**src/rtl/defast_ctrl_pipe.sv**
```systemverilog
// Stage-4 de-FAST control decode: resolves MC/MT fields across lanes and beats through a
// copy dictionary, then decodes them into message-mux and N-type controls over a 2-stage stream.
module defast_ctrl_pipe #(
  parameter int unsigned NUM_CH = 3,
  parameter int unsigned MSG_W  = 328,
  parameter int unsigned MC_POS = 0,
  parameter int unsigned MT_POS = 2,
  parameter int unsigned CTL_W  = 3
) (
  input  logic                    clk,
  input  logic                    rst_n,
  input  logic                    dict_clr,
  input  logic                    in_valid,
  output logic                    in_ready,
  input  logic [NUM_CH-1:0]       in_ch_en,
  input  logic [NUM_CH*MSG_W-1:0] in_msg,
  output logic                    out_valid,
  input  logic                    out_ready,
  output logic [NUM_CH-1:0]       out_ch_en,
  output logic [NUM_CH*CTL_W-1:0] out_mux_ctl,
  output logic [NUM_CH*CTL_W-1:0] out_ntype,
  output logic [NUM_CH-1:0]       out_copy_err,
  output logic [7:0]              dict_mc,
  output logic [7:0]              dict_mt
);

  function automatic logic [CTL_W-1:0] dec_mc(input logic [7:0] b);
    case (b)
      8'h61:   return CTL_W'(1);
      8'h64:   return CTL_W'(2);
      8'h6B:   return CTL_W'(3);
      8'h71:   return CTL_W'(4);
      8'h4E:   return CTL_W'(5);
      default: return '0;
    endcase
  endfunction

  function automatic logic [CTL_W-1:0] dec_mt(input logic [7:0] b);
    case (b)
      8'h4C:   return CTL_W'(1);
      8'h4D:   return CTL_W'(2);
      8'h4E:   return CTL_W'(3);
      8'h52:   return CTL_W'(4);
      8'h53:   return CTL_W'(5);
      default: return '0;
    endcase
  endfunction

  logic [7:0] dict_mc_q, dict_mt_q, dict_mc_d, dict_mt_d;
  logic       dict_mc_vld_q, dict_mt_vld_q, dict_mc_vld_d, dict_mt_vld_d;

  logic                    s1_valid_q;
  logic [NUM_CH*8-1:0]     s1_mc_q, s1_mt_q;
  logic [NUM_CH-1:0]       s1_en_q, s1_err_q;
  logic                    out_valid_q;
  logic [NUM_CH-1:0]       out_en_q, out_err_q;
  logic [NUM_CH*CTL_W-1:0] out_mux_q, out_ntype_q, mux_d, ntype_d;

  logic s1_adv, s2_adv, accept;

  assign s2_adv   = !out_valid_q || out_ready;
  assign s1_adv   = !s1_valid_q || s2_adv;
  assign in_ready = s1_adv;
  assign accept   = in_valid && in_ready;

  // Copy resolution: a carry (value, valid) seeded from the dictionary walks up the lanes.
  logic [MSG_W-1:0]    lane_msg;
  logic                p, c, t;
  logic [7:0]          mc_raw, mt_raw, mc_val, mt_val, mc_carry, mt_carry;
  logic                mc_cvld, mt_cvld;
  logic [NUM_CH*8-1:0] res_mc, res_mt;
  logic [NUM_CH-1:0]   res_err;

  always_comb begin
    lane_msg = '0;
    p        = 1'b0;
    c        = 1'b0;
    t        = 1'b0;
    mc_raw   = '0;
    mt_raw   = '0;
    mc_val   = '0;
    mt_val   = '0;
    mc_carry = dict_clr ? 8'h00 : dict_mc_q;
    mt_carry = dict_clr ? 8'h00 : dict_mt_q;
    mc_cvld  = !dict_clr && dict_mc_vld_q;
    mt_cvld  = !dict_clr && dict_mt_vld_q;
    res_mc   = '0;
    res_mt   = '0;
    res_err  = '0;
    for (int i = 0; i < NUM_CH; i++) begin
      lane_msg = in_msg[i*MSG_W +: MSG_W];
      p        = lane_msg[MC_POS+1];
      c        = lane_msg[MC_POS];
      t        = lane_msg[MT_POS];
      mc_raw   = p ? lane_msg[MSG_W-1 -: 8] : lane_msg[MSG_W-9 -: 8];
      if ({p, c} == 2'b00)      mt_raw = lane_msg[MSG_W-17 -: 8];
      else if ({p, c} == 2'b11) mt_raw = lane_msg[MSG_W-1 -: 8];
      else                      mt_raw = lane_msg[MSG_W-9 -: 8];
      if (in_ch_en[i]) begin
        if (c) begin
          mc_val     = mc_cvld ? mc_carry : 8'h00;
          res_err[i] = res_err[i] | !mc_cvld;
        end else begin
          mc_val  = mc_raw;
          mc_cvld = 1'b1;
        end
        if (t) begin
          mt_val     = mt_cvld ? mt_carry : 8'h00;
          res_err[i] = res_err[i] | !mt_cvld;
        end else begin
          mt_val  = mt_raw;
          mt_cvld = 1'b1;
        end
        mc_carry         = mc_val;
        mt_carry         = mt_val;
        res_mc[i*8 +: 8] = mc_val;
        res_mt[i*8 +: 8] = mt_val;
      end
    end
  end

  always_comb begin
    dict_mc_d     = dict_mc_q;
    dict_mt_d     = dict_mt_q;
    dict_mc_vld_d = dict_mc_vld_q;
    dict_mt_vld_d = dict_mt_vld_q;
    if (dict_clr) begin
      dict_mc_d     = '0;
      dict_mt_d     = '0;
      dict_mc_vld_d = 1'b0;
      dict_mt_vld_d = 1'b0;
    end
    if (accept && |in_ch_en) begin
      dict_mc_d     = mc_carry;
      dict_mt_d     = mt_carry;
      dict_mc_vld_d = mc_cvld;
      dict_mt_vld_d = mt_cvld;
    end
  end

  always_comb begin
    mux_d   = '0;
    ntype_d = '0;
    for (int i = 0; i < NUM_CH; i++) begin
      mux_d[i*CTL_W +: CTL_W]   = dec_mc(s1_mc_q[i*8 +: 8]);
      ntype_d[i*CTL_W +: CTL_W] = dec_mt(s1_mt_q[i*8 +: 8]);
    end
  end

  always_ff @(posedge clk or negedge rst_n) begin
    if (!rst_n) begin
      dict_mc_q     <= '0;
      dict_mt_q     <= '0;
      dict_mc_vld_q <= 1'b0;
      dict_mt_vld_q <= 1'b0;
      s1_valid_q    <= 1'b0;
      s1_mc_q       <= '0;
      s1_mt_q       <= '0;
      s1_en_q       <= '0;
      s1_err_q      <= '0;
      out_valid_q   <= 1'b0;
      out_en_q      <= '0;
      out_err_q     <= '0;
      out_mux_q     <= '0;
      out_ntype_q   <= '0;
    end else begin
      dict_mc_q     <= dict_mc_d;
      dict_mt_q     <= dict_mt_d;
      dict_mc_vld_q <= dict_mc_vld_d;
      dict_mt_vld_q <= dict_mt_vld_d;
      if (s1_adv) begin
        s1_valid_q <= in_valid;
        if (in_valid) begin
          s1_mc_q  <= res_mc;
          s1_mt_q  <= res_mt;
          s1_en_q  <= in_ch_en;
          s1_err_q <= res_err;
        end
      end
      if (s2_adv) begin
        out_valid_q <= s1_valid_q;
        if (s1_valid_q) begin
          out_en_q    <= s1_en_q;
          out_err_q   <= s1_err_q;
          out_mux_q   <= mux_d;
          out_ntype_q <= ntype_d;
        end
      end
    end
  end

  assign out_valid    = out_valid_q;
  assign out_ch_en    = out_en_q;
  assign out_copy_err = out_err_q;
  assign out_mux_ctl  = out_mux_q;
  assign out_ntype    = out_ntype_q;
  assign dict_mc      = dict_mc_q;
  assign dict_mt      = dict_mt_q;

endmodule

```
**config.mk**
```make
export PLATFORM = asap7
export DESIGN_NAME = defast_ctrl_pipe
export DESIGN_NICKNAME = d
export VERILOG_FILES = /design/src/rtl/defast_ctrl_pipe.sv
export SDC_FILE = /design/constraint.sdc
export NUM_CORES = 1
export LEC_CHECK = 0
export BUFFER_PORTS_ARGS = -buffer_cell BUFx2_ASAP7_75t_R
export CAP_MARGIN = 25
export CORE_AREA = 3 3 32 32.2
export CORNER = BC
export CTS_CLUSTER_DIAMETER = 8
export CTS_CLUSTER_SIZE = 24
export DETAILED_ROUTE_END_ITERATION = 10
export DIE_AREA = 0 0 35 35.2
export PLACE_DENSITY = 0.43
export RECOVER_POWER = 25
export SYNTH_ARGS = -nofsm -noshare
export SYNTH_HDL_FRONTEND = slang
export SYNTH_SLANG_ARGS = --single-unit
```
**constraint.sdc**
```tcl
# times in ps, capacitances in fF
create_clock -name clk -period 330 [get_ports clk]
set_clock_uncertainty 10 [all_clocks]
set_input_delay 16.5 -clock clk [delete_from_list [all_inputs] [get_ports clk]]
set_output_delay 16.5 -clock clk [all_outputs]
set_load 0.5 [all_outputs]
```
[Word level (Yosys, flattened, before mapping)]
Cells that the tools add are included.
W data, S select, Z words.
Storage, ports and cells
  word-level logic and storage cells: 142
  flip-flop bits (word level): 98
  input port bits: 992
  output and inout port bits: 42
Operators by class
  multiplexer cells: 70
  bitwise gates (word level): 3
  reductions and logical operators: 22
  eq/ne operators: 33
Operators by type and width (count)
  $mux W8: 37
  $eq A8 B7 Y1 const B: 30
  $pmux W3 S5: 6
  $mux W1: 27
  $logic_not A1 Y1: 9
  $eq A2 B2 Y1 const B: 3
  $logic_not A2 Y1: 3
  $logic_and A1 B1 Y1: 4
  $reduce_and A2 Y1: 2
  $or A1 B1 Y1: 3
  $reduce_or A3 Y1: 1
  $logic_or A1 B1 Y1: 2
  $reduce_bool A2 Y1: 1

[Logic depth before layout (Yosys ltp)]
Gate-level depths: netlist (run 1).
  word-level depth: 12
  gate-level depth with buffers: 9
  mapped depth without buffers: 6

[Least setup slack after synthesis (run 1)]
Ideal clock, no wire load.
  path kind: register to register
  start: register s1_valid_q
  end: register dict_mt_q[3], in the netlist dict_mt[3]
  clock period less this slack: 211.3 ps
  setup slack: 118.7 ps
  data arrival time: 186.3 ps
  path buffers: 4
  setup time: 15.0 ps
  data required time: 305.0 ps
  cell stages (with the launch flop): 10
  path through: DFFASRHQNx1 -> BUFx6f -> OR3x1 -> BUFx6f -> AND2x4 -> OA21x2 -> BUFx3 -> BUFx3 -> OR3x1 -> OAI21x1
Between the ends
  longest elaborated chain between the ends: 5
Ends and longest elaborated chain
  start, declared: line 52  | logic s1_valid_q;
  start signal, assigned: line 172  | s1_valid_q <= in_valid;
  $logic_not A1 Y1: line 62  | assign s1_adv = !s1_valid_q || s2_adv;
  $logic_or A1 B1 Y1: line 62
  net in_ready: line 14  | output logic in_ready,
  $logic_and A1 B1 Y1: line 64  | assign accept = in_valid && in_ready;
  $logic_and A1 B1 Y1: line 133  | if (accept && |in_ch_en) begin
  $mux W8: line 133
  net dict_mt_d[3]: line 49  | logic [7:0] dict_mc_q, dict_mt_q, dict_mc_d, dict_mt_d;
  end signal, assigned: line 168  | dict_mt_q <= dict_mt_d;
  end, declared: line 49
The timed path passes the listed nets, and every way through them passes these cells.
A chain may end at the register's enable or synchronous reset.

[Final worst setup path (run 1)]
  start: register out_valid_q, in the netlist out_valid
  end: register s1_mt_q[16]
Between the ends
  longest elaborated chain between the ends: 4
Ends and longest elaborated chain
  start, declared: line 55  | logic out_valid_q;
  start signal, assigned: line 181  | out_valid_q <= s1_valid_q;
  $logic_not A1 Y1: line 61  | assign s2_adv = !out_valid_q || out_ready;
  $logic_or A1 B1 Y1: line 61
  $logic_or A1 B1 Y1: line 62
  $reduce_and A2 Y1 (no line)
  end signal, assigned: line 175  | s1_mt_q <= res_mt;
  end, declared: line 53  | logic [NUM_CH*8-1:0] s1_mc_q, s1_mt_q;
Every way passes these cells.

==> impl_metrics.xml, run 1 <==
<?xml version="1.0" encoding="UTF-8"?>
<metrics>
  <group name="route">
    <metric name="dr.first_iter.drc_count" unit="">237</metric>
    <metric name="post-route-drc-count" unit="">0</metric>
    <metric name="vias_after_detailed_routing" unit="">8796</metric>
    <metric name="final_antenna_net_count" unit="">0</metric>
    <metric name="drt_pass1_iterations" unit="">4</metric>
    <metric name="wire_per_inst" unit="um">3.00</metric>
    <metric name="via_density" unit="">6.90</metric>
    <metric name="wl_m3" unit="mm">1.65</metric>
    <metric name="routed_wl" unit="mm">3.82</metric>
    <metric name="drt-m2-wl" unit="mm">1.53</metric>
    <metric name="detailroute.wirelength.m4" unit="um">608</metric>
  </group>
  <group name="global_routing">
    <metric name="total_grt_overflow" unit="">0</metric>
    <metric name="vias_in_the_first_global_route" unit="">7510</metric>
    <metric name="maximum_number_of_pins_on_one_net_before_global_route_repair" unit="">36</metric>
    <metric name="first_pass_grt_wire_length" unit="mm">5.32</metric>
    <metric name="grt_usage" unit="">0.0362</metric>
  </group>
  <group name="placement">
    <metric name="dpl-instance-area" unit="um2">120</metric>
    <metric name="hpwl" unit="mm">3.08</metric>
    <metric name="routability_driven_placement_congestion_ratio" unit="">0.568</metric>
    <metric name="io_buf_count" unit="">130</metric>
  </group>
  <group name="cts">
    <metric name="clock_tree.buffer_depth" unit="">2</metric>
    <metric name="holdBufCountCts" unit="">19</metric>
    <metric name="cts.repair.resized" unit="">0</metric>
    <metric name="clock_latency" unit="ps">45</metric>
    <metric name="cts_tree" unit="">done</metric>
    <metric name="cts.sinks" unit="">98</metric>
    <metric name="numCtsBuffers" unit="">9</metric>
    <metric name="clk_root_buffer_cell" unit="">BUFx8</metric>
    <metric name="postCtsSetupRepairBufs" unit="">0</metric>
    <metric name="cts.reportedPaths.clkPinSlew" unit="ps">16</metric>
    <metric name="htreeDepth" unit="">3</metric>
  </group>
  <group name="sta">
    <metric name="setup_violations" unit="">0</metric>
    <metric name="fin_crit" unit="ps">253</metric>
    <metric name="number_of_failing_hold_endpoints_at_the_final_stage" unit="">0</metric>
    <metric name="rsz_0062_raised_after_global_routing" unit="">false</metric>
    <metric name="timing.fmax" unit="MHz">3950</metric>
    <metric name="max_slew.worst_pin.slew" unit="ps">129</metric>
    <metric name="slew_viol_final" unit="">0</metric>
    <metric name="final_min_period_over_clock_period" unit="">0.768</metric>
    <metric name="timing.setup.tns" unit="ps">0</metric>
    <metric name="timing.slew.headroom" unit="">0.597</metric>
    <metric name="hold_slack" unit="ps">3.01</metric>
  </group>
  <group name="floorplanning">
    <metric name="dieWidth" unit="um">35</metric>
    <metric name="ioPinCount" unit="">1034</metric>
    <metric name="placeableCoreArea" unit="um2">836</metric>
    <metric name="core.rowCount" unit="">107</metric>
    <metric name="floorplan.initialDensity" unit="">0.123</metric>
    <metric name="floorplan.die.height" unit="um">35.2</metric>
    <metric name="die_area" unit="um2">1230</metric>
  </group>
  <group name="synth">
    <metric name="synthArstFlopShare" unit="">1.00</metric>
    <metric name="synth-main-ff-cell" unit="">DFFASRHQNx1</metric>
    <metric name="synth_common_cells" unit="">117 x INVx1, 98 x DFFASRHQNx1, 56 x AO21x1, 47 x NAND2x1</metric>
    <metric name="yosysMostFrequentCell" unit="">INVx1</metric>
    <metric name="post_synthesis_sequential_element_count" unit="">98</metric>
    <metric name="distinct_cells_synth" unit="">41</metric>
    <metric name="synth_top_cell_area_share" unit="">0.362</metric>
    <metric name="syn-cell-area" unit="um2">103</metric>
    <metric name="synth-seq-area-share" unit="">0.362</metric>
    <metric name="synth_largest_area_cell" unit="">DFFASRHQNx1</metric>
    <metric name="syn-mean-instance-area" unit="um2">0.130</metric>
    <metric name="post_synth_inst_count" unit="">791</metric>
    <metric name="synth.yosys.warnings" unit="">1</metric>
    <metric name="top_area_cells_in_the_synthesized_netlist" unit="">DFFASRHQNx1 36%, OA211x2 5.2%, INVx1 5.0%, AOI21x1 4.9%, AO21x1 4.8%</metric>
  </group>
  <group name="worst_setup_path">
    <metric name="timing.rr.start" unit="">out_valid$_DFFE_PN0P_</metric>
    <metric name="critical_path.max_stage_delay" unit="ps">54</metric>
    <metric name="critical_path_arrival" unit="ps">272</metric>
    <metric name="cp_num_buf_inv" unit="">1</metric>
    <metric name="worst_setup_path_start_kind" unit="">flop</metric>
    <metric name="reg2regPathDepth" unit="">5</metric>
    <metric name="cp_num_cells" unit="">5</metric>
    <metric name="critical_path_class" unit="">reg2reg</metric>
    <metric name="timing.critical_path.from" unit="">out_valid$_DFFE_PN0P_</metric>
    <metric name="endpoint_kind" unit="">flop</metric>
    <metric name="crit_family" unit="">simple AND/OR/NAND/NOR gates</metric>
    <metric name="critical-path-slowest-cell" unit="">DFFASRHQNx1</metric>
    <metric name="worst_ep_required_time" unit="ps">349</metric>
    <metric name="worstPathMaxFanout" unit="">35</metric>
    <metric name="critical_path.cell_chain" unit="">OR3x1 &gt; AND2x4 &gt; BUFx3 &gt; OA211x2 &gt; AOI21x1</metric>
  </group>
  <group name="pwr">
    <metric name="p_total" unit="mW">1.26</metric>
    <metric name="power.density" unit="nW/um2">10200</metric>
    <metric name="leak" unit="nW">57.0</metric>
    <metric name="irDropWorstVdd" unit="mV">2.49</metric>
  </group>
  <group name="layout">
    <metric name="layout.nets" unit="">1994</metric>
    <metric name="fillCellCount" unit="">3364</metric>
    <metric name="reg_area" unit="um2">37.1</metric>
    <metric name="layout-drive-gt1-share" unit="">0.334</metric>
    <metric name="area_growth" unit="%">21.0</metric>
    <metric name="antenna_cells_inserted" unit="">0</metric>
    <metric name="multi_input_area" unit="um2">55.6</metric>
    <metric name="final_area" unit="um2">124</metric>
  </group>
  <group name="status">
    <metric name="outcome" unit="">finished, final reports clean</metric>
  </group>
  <group name="worst_hold_path">
    <metric name="worstHoldStart" unit="">in_ch_en[0]</metric>
    <metric name="min_path_cells" unit="">2</metric>
    <metric name="hp-class" unit="">in2reg</metric>
  </group>
  <group name="run">
    <metric name="maxCapViolCount" unit="">0</metric>
  </group>
</metrics>
[stage by stage]
stage	utilization	cells	setup WS, ps
6_report	0.149	1275	76.7
4_1_cts	0.149	1275	81.8
5_1_grt	0.149	1275	72.1
2_1_floorplan	-	888	119
3_5_place_dp	0.144	1240	78.0
3_3_place_gp	0.144	1240	80.8
[path summary, 6_finish.rpt]
kind / end / slack, ps
worst max-delay path: s1_mt_q[16]$_DFFE_PN0P_ / 77
worst min-delay path: s1_en_q[0]$_DFFE_PN0P_ / 3
worst max register to register: s1_mt_q[16]$_DFFE_PN0P_ / 77
worst min register to register: s1_mt_q[15]$_DFFE_PN0P_ / 29
max in group asynchronous: out_mux_ctl[0]$_DFFE_PN0P_ / 243
min in group asynchronous: s1_mc_q[11]$_DFFE_PN0P_ / 12
[cell usage in the layout, fill, tap and decap left out, drive strengths merged]
master,n
BUF,169
INV,124
DFFASRHQN,98
TIEHI,98
AO21,58
NAND2,47
OR3,46
OA211,46
AND2,46
AOI21,43
OA21,37
NOR2,26
OAI21,25
AO32,25
AND3,22
AO221,16
AND5,11
OR2,8
AND4,8
AOI22,7
XOR2,6
AO211,5
AOI211,5
OA222,5
AOI221,5
AO22,4
OR5,4
OR4,4
OAI22,3
NAND3,3
OA22,2
AO33,1
[worst reg2reg max path: stages (launching register included)]
cell and delay, ps:
DFFASRHQNx1 54, OR3x1 41, AND2x4 28, BUFx3 38, OA211x2 57, AOI21x1 11
[per-layer routing]
metal  track usage  vias to the layer above  part of all wire
M1               -                     3133                 -
M2          0.0826                     5069              0.40
M3          0.0645                      558              0.43
M4          0.0262                       36              0.16
M5         0.00435                        0            0.0092
M6               0                        0                 0
M7               0                        -                 0
[cells by family after synthesis]
group	share of synthesized area
buf+inv	0.0966
other cells	0.000426
xor+xnor	0.00937
compound gates	0.329
simple gates	0.203
flops	0.362
[flip-flops by register name (all words and copies together) (netlist names)]
register and count:
s1_err_q 3, out_valid 1, out_ch_en 3, s1_valid_q 1
s1_mc_q 24, out_mux_ctl 9, out_ntype 9, s1_mt_q 24
dict_mt 8, dict_mc 8, s1_en_q 3, dict_mc_vld_q 1
dict_mt_vld_q 1, out_copy_err 3
[report_power, final]
group | total (mW) | internal [mW] | leakage [nW] | switching, mW
combinational | 0.435 | 0.197 | 43.8 | 0.237
clock | 0.340 | 0.170 | 2.09 | 0.171
sequential | 0.488 | 0.425 | 11.1 | 0.0625
[layout make-up]
cell class              instances  share of cell area
clock buffers                  12              0.0165
multi-input cells             518               0.448
inverters                     120              0.0428
tie cells                      98              0.0345
well taps                     268              0.0629
flip-flops and latches         98               0.299
repair buffers                157              0.0933
clock inverters                 4             0.00305
Note: power is estimated with default switching activity, not from simulation.
==> run 2, diff against run 1 <==
- ABC_AREA: default -> 1
- CORE_AREA: 3 3 32 32.2 -> 3 3 32.2 32.4
- DIE_AREA: 0 0 35 35.2 -> 0 0 35.2 35.4
- PLACE_DENSITY: 0.43 -> 0.44
- clock period: 330 -> 230 ps (I/O delays scaled with it)
==> impl_metrics.xml, run 2 <==
<?xml version="1.0" encoding="UTF-8"?>
<metrics>
  <group name="status">
    <metric name="outcome" unit="">finished, final reports clean</metric>
  </group>
  <group name="floorplanning">
    <metric name="die_area" unit="um2">1250</metric>
    <metric name="ioPinCount" unit="">1034</metric>
    <metric name="floorplan.die.height" unit="um">35.4</metric>
    <metric name="floorplan.initialDensity" unit="">0.124</metric>
    <metric name="core.rowCount" unit="">108</metric>
    <metric name="dieWidth" unit="um">35.2</metric>
    <metric name="placeableCoreArea" unit="um2">850</metric>
  </group>
  <group name="worst_setup_path">
    <metric name="critical_path_class" unit="">reg2reg</metric>
    <metric name="worstPathMaxFanout" unit="">11</metric>
    <metric name="timing.rr.start" unit="">dict_mc_vld_q$_DFFE_PN0P_</metric>
    <metric name="critical_path.reg2reg.endpoint" unit="">dict_mc[4]$_DFF_PN0_</metric>
    <metric name="reg2regPathDepth" unit="">10</metric>
    <metric name="critical_path_arrival" unit="ps">251</metric>
    <metric name="endpoint_kind" unit="">flop</metric>
    <metric name="worst_setup_path_start_kind" unit="">flop</metric>
    <metric name="worst_ep_required_time" unit="ps">252</metric>
    <metric name="ff2ff_setup_slack" unit="ps">0.3</metric>
  </group>
  <group name="synth">
    <metric name="syn-cell-area" unit="um2">105</metric>
    <metric name="syn-mean-instance-area" unit="um2">0.127</metric>
    <metric name="synth-main-ff-cell" unit="">DFFASRHQNx1</metric>
    <metric name="top_area_cells_in_the_synthesized_netlist" unit="">DFFASRHQNx1 35%, NAND2x1 7.7%, OAI21x1 6.2%, NOR2x1 5.9%, AO21x1 5.6%</metric>
    <metric name="synth.yosys.warnings" unit="">1</metric>
    <metric name="synth_largest_area_cell" unit="">DFFASRHQNx1</metric>
    <metric name="synth-seq-area-share" unit="">0.353</metric>
    <metric name="post_synth_inst_count" unit="">831</metric>
    <metric name="distinct_cells_synth" unit="">41</metric>
    <metric name="yosysMostFrequentCell" unit="">INVx1</metric>
    <metric name="synth_top_cell_area_share" unit="">0.353</metric>
    <metric name="post_synthesis_sequential_element_count" unit="">98</metric>
    <metric name="synthArstFlopShare" unit="">1.00</metric>
    <metric name="synth_common_cells" unit="">130 x INVx1, 98 x DFFASRHQNx1, 92 x NAND2x1, 71 x NOR2x1, 67 x AO21x1</metric>
  </group>
  <group name="worst_hold_path">
    <metric name="hp-class" unit="">in2reg</metric>
    <metric name="worstHoldStart" unit="">in_msg[307]</metric>
    <metric name="min_path_cells" unit="">6</metric>
    <metric name="timing.hold.worst_endpoint" unit="">s1_mt_q[3]$_DFFE_PN0P_</metric>
  </group>
  <group name="run">
    <metric name="maxCapViolCount" unit="">0</metric>
  </group>
  <group name="global_routing">
    <metric name="maximum_number_of_pins_on_one_net_before_global_route_repair" unit="">52</metric>
    <metric name="vias_in_the_first_global_route" unit="">7917</metric>
    <metric name="grt_usage" unit="">0.0368</metric>
    <metric name="first_pass_grt_wire_length" unit="mm">5.43</metric>
    <metric name="total_grt_overflow" unit="">0</metric>
  </group>
  <group name="route">
    <metric name="via_density" unit="">6.24</metric>
    <metric name="routed_wl" unit="mm">3.87</metric>
    <metric name="post-route-drc-count" unit="">0</metric>
    <metric name="drt_pass1_iterations" unit="">4</metric>
    <metric name="wire_per_inst" unit="um">2.73</metric>
    <metric name="wl_m3" unit="mm">1.50</metric>
    <metric name="vias_after_detailed_routing" unit="">8849</metric>
    <metric name="detailroute.wirelength.m4" unit="um">640</metric>
    <metric name="drt-m2-wl" unit="mm">1.67</metric>
    <metric name="final_antenna_net_count" unit="">0</metric>
    <metric name="dr.first_iter.drc_count" unit="">155</metric>
  </group>
  <group name="sta">
    <metric name="timing.fmax" unit="MHz">4350</metric>
    <metric name="timing.slew.headroom" unit="">0.584</metric>
    <metric name="slew_viol_final" unit="">0</metric>
    <metric name="fin_crit" unit="ps">230</metric>
    <metric name="setup_violations" unit="">0</metric>
    <metric name="hold_slack" unit="ps">4.23</metric>
    <metric name="timing.setup.tns" unit="ps">0</metric>
    <metric name="final_min_period_over_clock_period" unit="">0.999</metric>
    <metric name="max_slew.worst_pin.slew" unit="ps">133</metric>
    <metric name="rsz_0062_raised_after_global_routing" unit="">true</metric>
    <metric name="number_of_failing_hold_endpoints_at_the_final_stage" unit="">0</metric>
  </group>
  <group name="layout">
    <metric name="layout.nets" unit="">2136</metric>
    <metric name="final_common_cell" unit="">BUFx2</metric>
    <metric name="antenna_cells_inserted" unit="">0</metric>
    <metric name="multi_input_area" unit="um2">57.9</metric>
    <metric name="layout-drive-gt1-share" unit="">0.317</metric>
    <metric name="reg_area" unit="um2">37.1</metric>
    <metric name="biggestRegsByFlops" unit="">s1_mc_q x24, s1_mt_q x24</metric>
    <metric name="fillCellCount" unit="">3573</metric>
    <metric name="layout_common_cells" unit="">195 x BUFx2, 129 x INVx1, 98 x DFFASRHQNx1, 98 x TIEHIx1, 92 x NAND2x1</metric>
    <metric name="area_growth" unit="%">28.3</metric>
    <metric name="finish.utilization" unit="">0.159</metric>
  </group>
  <group name="pwr">
    <metric name="leak" unit="nW">67.3</metric>
    <metric name="p_total" unit="mW">1.79</metric>
    <metric name="power.density" unit="nW/um2">13300</metric>
    <metric name="irDropWorstVdd" unit="mV">3.47</metric>
  </group>
  <group name="cts">
    <metric name="cts_tree" unit="">done</metric>
    <metric name="clk_root_buffer_cell" unit="">BUFx8</metric>
    <metric name="cts.reportedPaths.clkPinSlew" unit="ps">14</metric>
    <metric name="clock_latency" unit="ps">47</metric>
    <metric name="clock_tree.buffer_depth" unit="">2</metric>
    <metric name="numCtsBuffers" unit="">9</metric>
    <metric name="cts.sinks" unit="">98</metric>
    <metric name="htreeDepth" unit="">3</metric>
  </group>
  <group name="placement">
    <metric name="routability_driven_placement_congestion_ratio" unit="">0.569</metric>
    <metric name="hpwl" unit="mm">3.24</metric>
    <metric name="io_buf_count" unit="">130</metric>
  </group>
</metrics>
run 2: worst max path at each step:
stage / start / to / slack, ps / cells after the start
global placement: dict_mt_vld_q$_DFFE_PN0P_ / dict_mt[6]$_DFF_PN0_ / 2 / 8
floorplan: out_valid$_DFFE_PN0P_ / dict_mc[1]$_DFF_PN0_ / 15 / 10
global route: dict_mc_vld_q$_DFFE_PN0P_ / dict_mc[2]$_DFF_PN0_ / -2 / 10
finish: dict_mc_vld_q$_DFFE_PN0P_ / dict_mc[4]$_DFF_PN0_ / 0.3 / 10
CTS: dict_mt_vld_q$_DFFE_PN0P_ / dict_mt[4]$_DFF_PN0_ / 0.4 / 9
detailed placement: dict_mt_vld_q$_DFFE_PN0P_ / dict_mt[6]$_DFF_PN0_ / 2 / 8
run 2: metrics by stage:
step	worst slack [ps]	instances	area (um2)
after global placement	1.85	1339	128
after CTS	0.426	1416	135
after floorplan	15.2	928	109
after detailed placement	1.56	1339	128
after global routing	-2.32	1419	135
final	0.315	1419	135
run 2: layout make-up:
class / instances / share of cell area
tap: 271 / 0.0586
inverter: 141 / 0.0484
sequential: 98 / 0.276
multi-input combinational: 554 / 0.430
clock buffer: 12 / 0.0152
clock inverter: 3 / 0.00205
tie: 98 / 0.0318
timing repair buffer: 242 / 0.139
run 2: kinds of logic after synthesis:
logic type	after synthesis	synth area share
buf+inv	178	0.0958
flops	98	0.353
compound gates	259	0.275
xor+xnor	4	0.00610
simple gates	291	0.270
other cells	1	0.000416
run 2: report_power, final:
group          internal (mW)  total (mW)  switching (mW)
Clock                  0.240       0.479           0.239
Sequential             0.566       0.635          0.0688
Combinational          0.285       0.676           0.392
run 2: critical path: stages, from the launching register on:
cell         delay, ps
DFFASRHQNx1         39
INVx1               11
NAND2x1              9
BUFx6f              17
OR4x1               31
NAND3x1             24
AOI21x1             15
NAND2x1             16
AOI21x1             10
AND2x2              19
OAI21x1              9
run 2: what timing repair did:
action | 4_1_cts | 5_1_grt
gates resized for setup | 1 | 2
setup buffers | 0 | 3
setup endpoints to repair | 1 | 20
hold buffers | 62 | 0
hold endpoints to repair | 132 | 0
pin swaps | 0 | 1
run 2: layer usage:
metal	track usage	vias up
M7	0	-
M6	0	0
M5	0.00682	2
M4	0.0292	36
M3	0.0584	497
M2	0.0883	5027
M1	-	3287
==> run 3, diff against run 2 <==
- CORE_AREA: 3 3 32.2 32.4 -> 1 1 34.9 35.1
- DIE_AREA: 0 0 35.2 35.4 -> 0 0 35.9 36.1
- PLACE_DENSITY: 0.44 -> 0.38
- SLEW_MARGIN: default -> 30
==> impl_metrics.xml, run 3 (synthesis results as in run 2) <==
<?xml version="1.0" encoding="UTF-8"?>
<metrics>
  <group name="pwr">
    <metric name="irDropWorstVdd" unit="mV">3.86</metric>
    <metric name="leak" unit="nW">69.6</metric>
    <metric name="power.density" unit="nW/um2">13100</metric>
  </group>
  <group name="layout">
    <metric name="layout-drive-gt1-share" unit="">0.329</metric>
    <metric name="area_growth" unit="%">31.5</metric>
    <metric name="finish.utilization" unit="">0.120</metric>
    <metric name="antenna_cells_inserted" unit="">0</metric>
    <metric name="fillCellCount" unit="">4573</metric>
    <metric name="layout_common_cells" unit="">205 x BUFx2, 130 x INVx1, 98 x DFFASRHQNx1, 98 x TIEHIx1, 91 x NAND2x1</metric>
    <metric name="final_common_cell" unit="">BUFx2</metric>
    <metric name="layout.nets" unit="">2159</metric>
    <metric name="biggestRegsByFlops" unit="">s1_mc_q x24, s1_mt_q x24</metric>
  </group>
  <group name="placement">
    <metric name="place_ws" unit="ps">-1.60</metric>
    <metric name="routability_driven_placement_congestion_ratio" unit="">0.552</metric>
    <metric name="hpwl" unit="mm">3.19</metric>
    <metric name="io_buf_count" unit="">130</metric>
  </group>
  <group name="global_routing">
    <metric name="grt_usage" unit="">0.0361</metric>
    <metric name="total_grt_overflow" unit="">0</metric>
    <metric name="maximum_number_of_pins_on_one_net_before_global_route_repair" unit="">51</metric>
    <metric name="vias_in_the_first_global_route" unit="">8181</metric>
    <metric name="first_pass_grt_wire_length" unit="mm">5.47</metric>
  </group>
  <group name="sta">
    <metric name="number_of_failing_hold_endpoints_at_the_final_stage" unit="">0</metric>
    <metric name="timing.slew.headroom" unit="">0.586</metric>
    <metric name="timing.setup.tns" unit="ps">0</metric>
    <metric name="timing.fmax" unit="MHz">4420</metric>
    <metric name="max_slew.worst_pin.slew" unit="ps">132</metric>
    <metric name="rsz_0062_raised_after_global_routing" unit="">true</metric>
    <metric name="fin_crit" unit="ps">226</metric>
    <metric name="finalWorstSetupSlack" unit="ps">3.58</metric>
    <metric name="hold_slack" unit="ps">5.02</metric>
    <metric name="slew_viol_final" unit="">0</metric>
    <metric name="final_min_period_over_clock_period" unit="">0.984</metric>
    <metric name="setup_violations" unit="">0</metric>
  </group>
  <group name="worst_setup_path">
    <metric name="critical_path.reg2reg.endpoint" unit="">dict_mt[7]$_DFF_PN0_</metric>
    <metric name="worstPathMaxFanout" unit="">6</metric>
    <metric name="worst_ep_required_time" unit="ps">253</metric>
    <metric name="ff2ff_setup_slack" unit="ps">4</metric>
    <metric name="critical_path_arrival" unit="ps">249</metric>
    <metric name="worst_setup_path_start_kind" unit="">flop</metric>
    <metric name="reg2regPathDepth" unit="">8</metric>
    <metric name="endpoint_kind" unit="">flop</metric>
    <metric name="critical_path_class" unit="">reg2reg</metric>
    <metric name="timing.rr.start" unit="">dict_mt_vld_q$_DFFE_PN0P_</metric>
  </group>
  <group name="floorplanning">
    <metric name="placeableCoreArea" unit="um2">1150</metric>
    <metric name="ioPinCount" unit="">1034</metric>
    <metric name="core.rowCount" unit="">126</metric>
    <metric name="floorplan.initialDensity" unit="">0.0913</metric>
    <metric name="dieWidth" unit="um">35.9</metric>
    <metric name="floorplan.die.height" unit="um">36.1</metric>
    <metric name="die_area" unit="um2">1300</metric>
  </group>
  <group name="worst_hold_path">
    <metric name="worstHoldStart" unit="">in_msg[0]</metric>
    <metric name="timing.hold.worst_endpoint" unit="">s1_err_q[0]$_DFFE_PN0P_</metric>
    <metric name="min_path_cells" unit="">3</metric>
    <metric name="hp-class" unit="">in2reg</metric>
  </group>
  <group name="cts">
    <metric name="clock_tree.buffer_depth" unit="">2</metric>
    <metric name="cts.reportedPaths.clkPinSlew" unit="ps">15</metric>
    <metric name="cts.sinks" unit="">98</metric>
    <metric name="numCtsBuffers" unit="">9</metric>
    <metric name="clk_root_buffer_cell" unit="">BUFx8</metric>
    <metric name="clock_latency" unit="ps">48</metric>
    <metric name="htreeDepth" unit="">3</metric>
    <metric name="cts_tree" unit="">done</metric>
  </group>
  <group name="run">
    <metric name="maxCapViolCount" unit="">0</metric>
  </group>
  <group name="route">
    <metric name="drt_pass1_iterations" unit="">3</metric>
    <metric name="final_antenna_net_count" unit="">0</metric>
    <metric name="via_density" unit="">6.05</metric>
    <metric name="dr.first_iter.drc_count" unit="">132</metric>
    <metric name="vias_after_detailed_routing" unit="">9000</metric>
    <metric name="routed_wl" unit="mm">3.86</metric>
    <metric name="wire_per_inst" unit="um">2.60</metric>
    <metric name="post-route-drc-count" unit="">0</metric>
  </group>
  <group name="status">
    <metric name="outcome" unit="">finished, final reports clean</metric>
  </group>
</metrics>
run 3: cell types whose count changed in the layout (fill, tap and decap cells not counted), sizes merged:
cell  delta
BUF     +23
run 3: area by class of cell:
cell class	instances	area, um2	share of cell area
well taps	316	9.21	0.0666
clock buffers	12	2.06	0.0149
repair buffers	265	20.8	0.151
flip-flops and latches	98	37.1	0.269
tie cells	98	4.29	0.0310
inverters	141	6.53	0.0472
multi-input cells	554	57.9	0.419
clock inverters	3	0.277	0.00200
run 3: worst max-delay path by stage:
stage | startpoint | to | slack [ps] | cells past startpoint
after floorplan | out_valid$_DFFE_PN0P_ | dict_mc[1]$_DFF_PN0_ | 15 | 10
after global placement | in_msg[0] | dict_mc[2]$_DFF_PN0_ | -1 | 10
after detailed placement | in_msg[0] | dict_mt[6]$_DFF_PN0_ | -2 | 10
after CTS | dict_mc_vld_q$_DFFE_PN0P_ | s1_mc_q[19]$_DFFE_PN0P_ | 2 | 9
after global routing | dict_mt_vld_q$_DFFE_PN0P_ | dict_mt[7]$_DFF_PN0_ | -2 | 8
final | dict_mt_vld_q$_DFFE_PN0P_ | dict_mt[7]$_DFF_PN0_ | 4 | 8
run 3: report_power, final:
part,total [mW],switching (mW),internal [mW]
clock network,0.482,0.243,0.240
logic,0.690,0.397,0.293
registers,0.634,0.0682,0.566
total,1.81,0.708,1.10
run 3: what timing repair did:
item,CTS,global route
setup buffers,0,3
endpoints found under the hold margin,75,0
resized for setup,0,2
hold buffers,66,0
endpoints found under the setup margin,0,14
run 3: through the flow:
step / power, mW / instances / area (um2)
after CTS: 1.83 / 1484 / 138
after global routing: 1.88 / 1487 / 138
after detailed placement: 1.31 / 1403 / 131
after global placement: 1.31 / 1403 / 131
after floorplan: 1.09 / 928 / 109
final: 1.81 / 1487 / 138
run 3: worst max-delay path: stages, from the launching register on:
cell,delay (ps)
DFFASRHQNx1,46
NOR2x1,13
INVx1,21
OR4x1,36
NAND3x1,22
AOI21x1,16
AOI21x1,16
NOR3x1,17
OAI21x1,11
run 3: routing by layer:
metal,track usage,up-vias,routed length [um]
M1,-,3333,-
M2,0.0905,5205,1790
M3,0.0644,422,1680
M4,0.0161,40,333
M5,0.00655,0,53
M6,0,0,0
M7,0,-,0
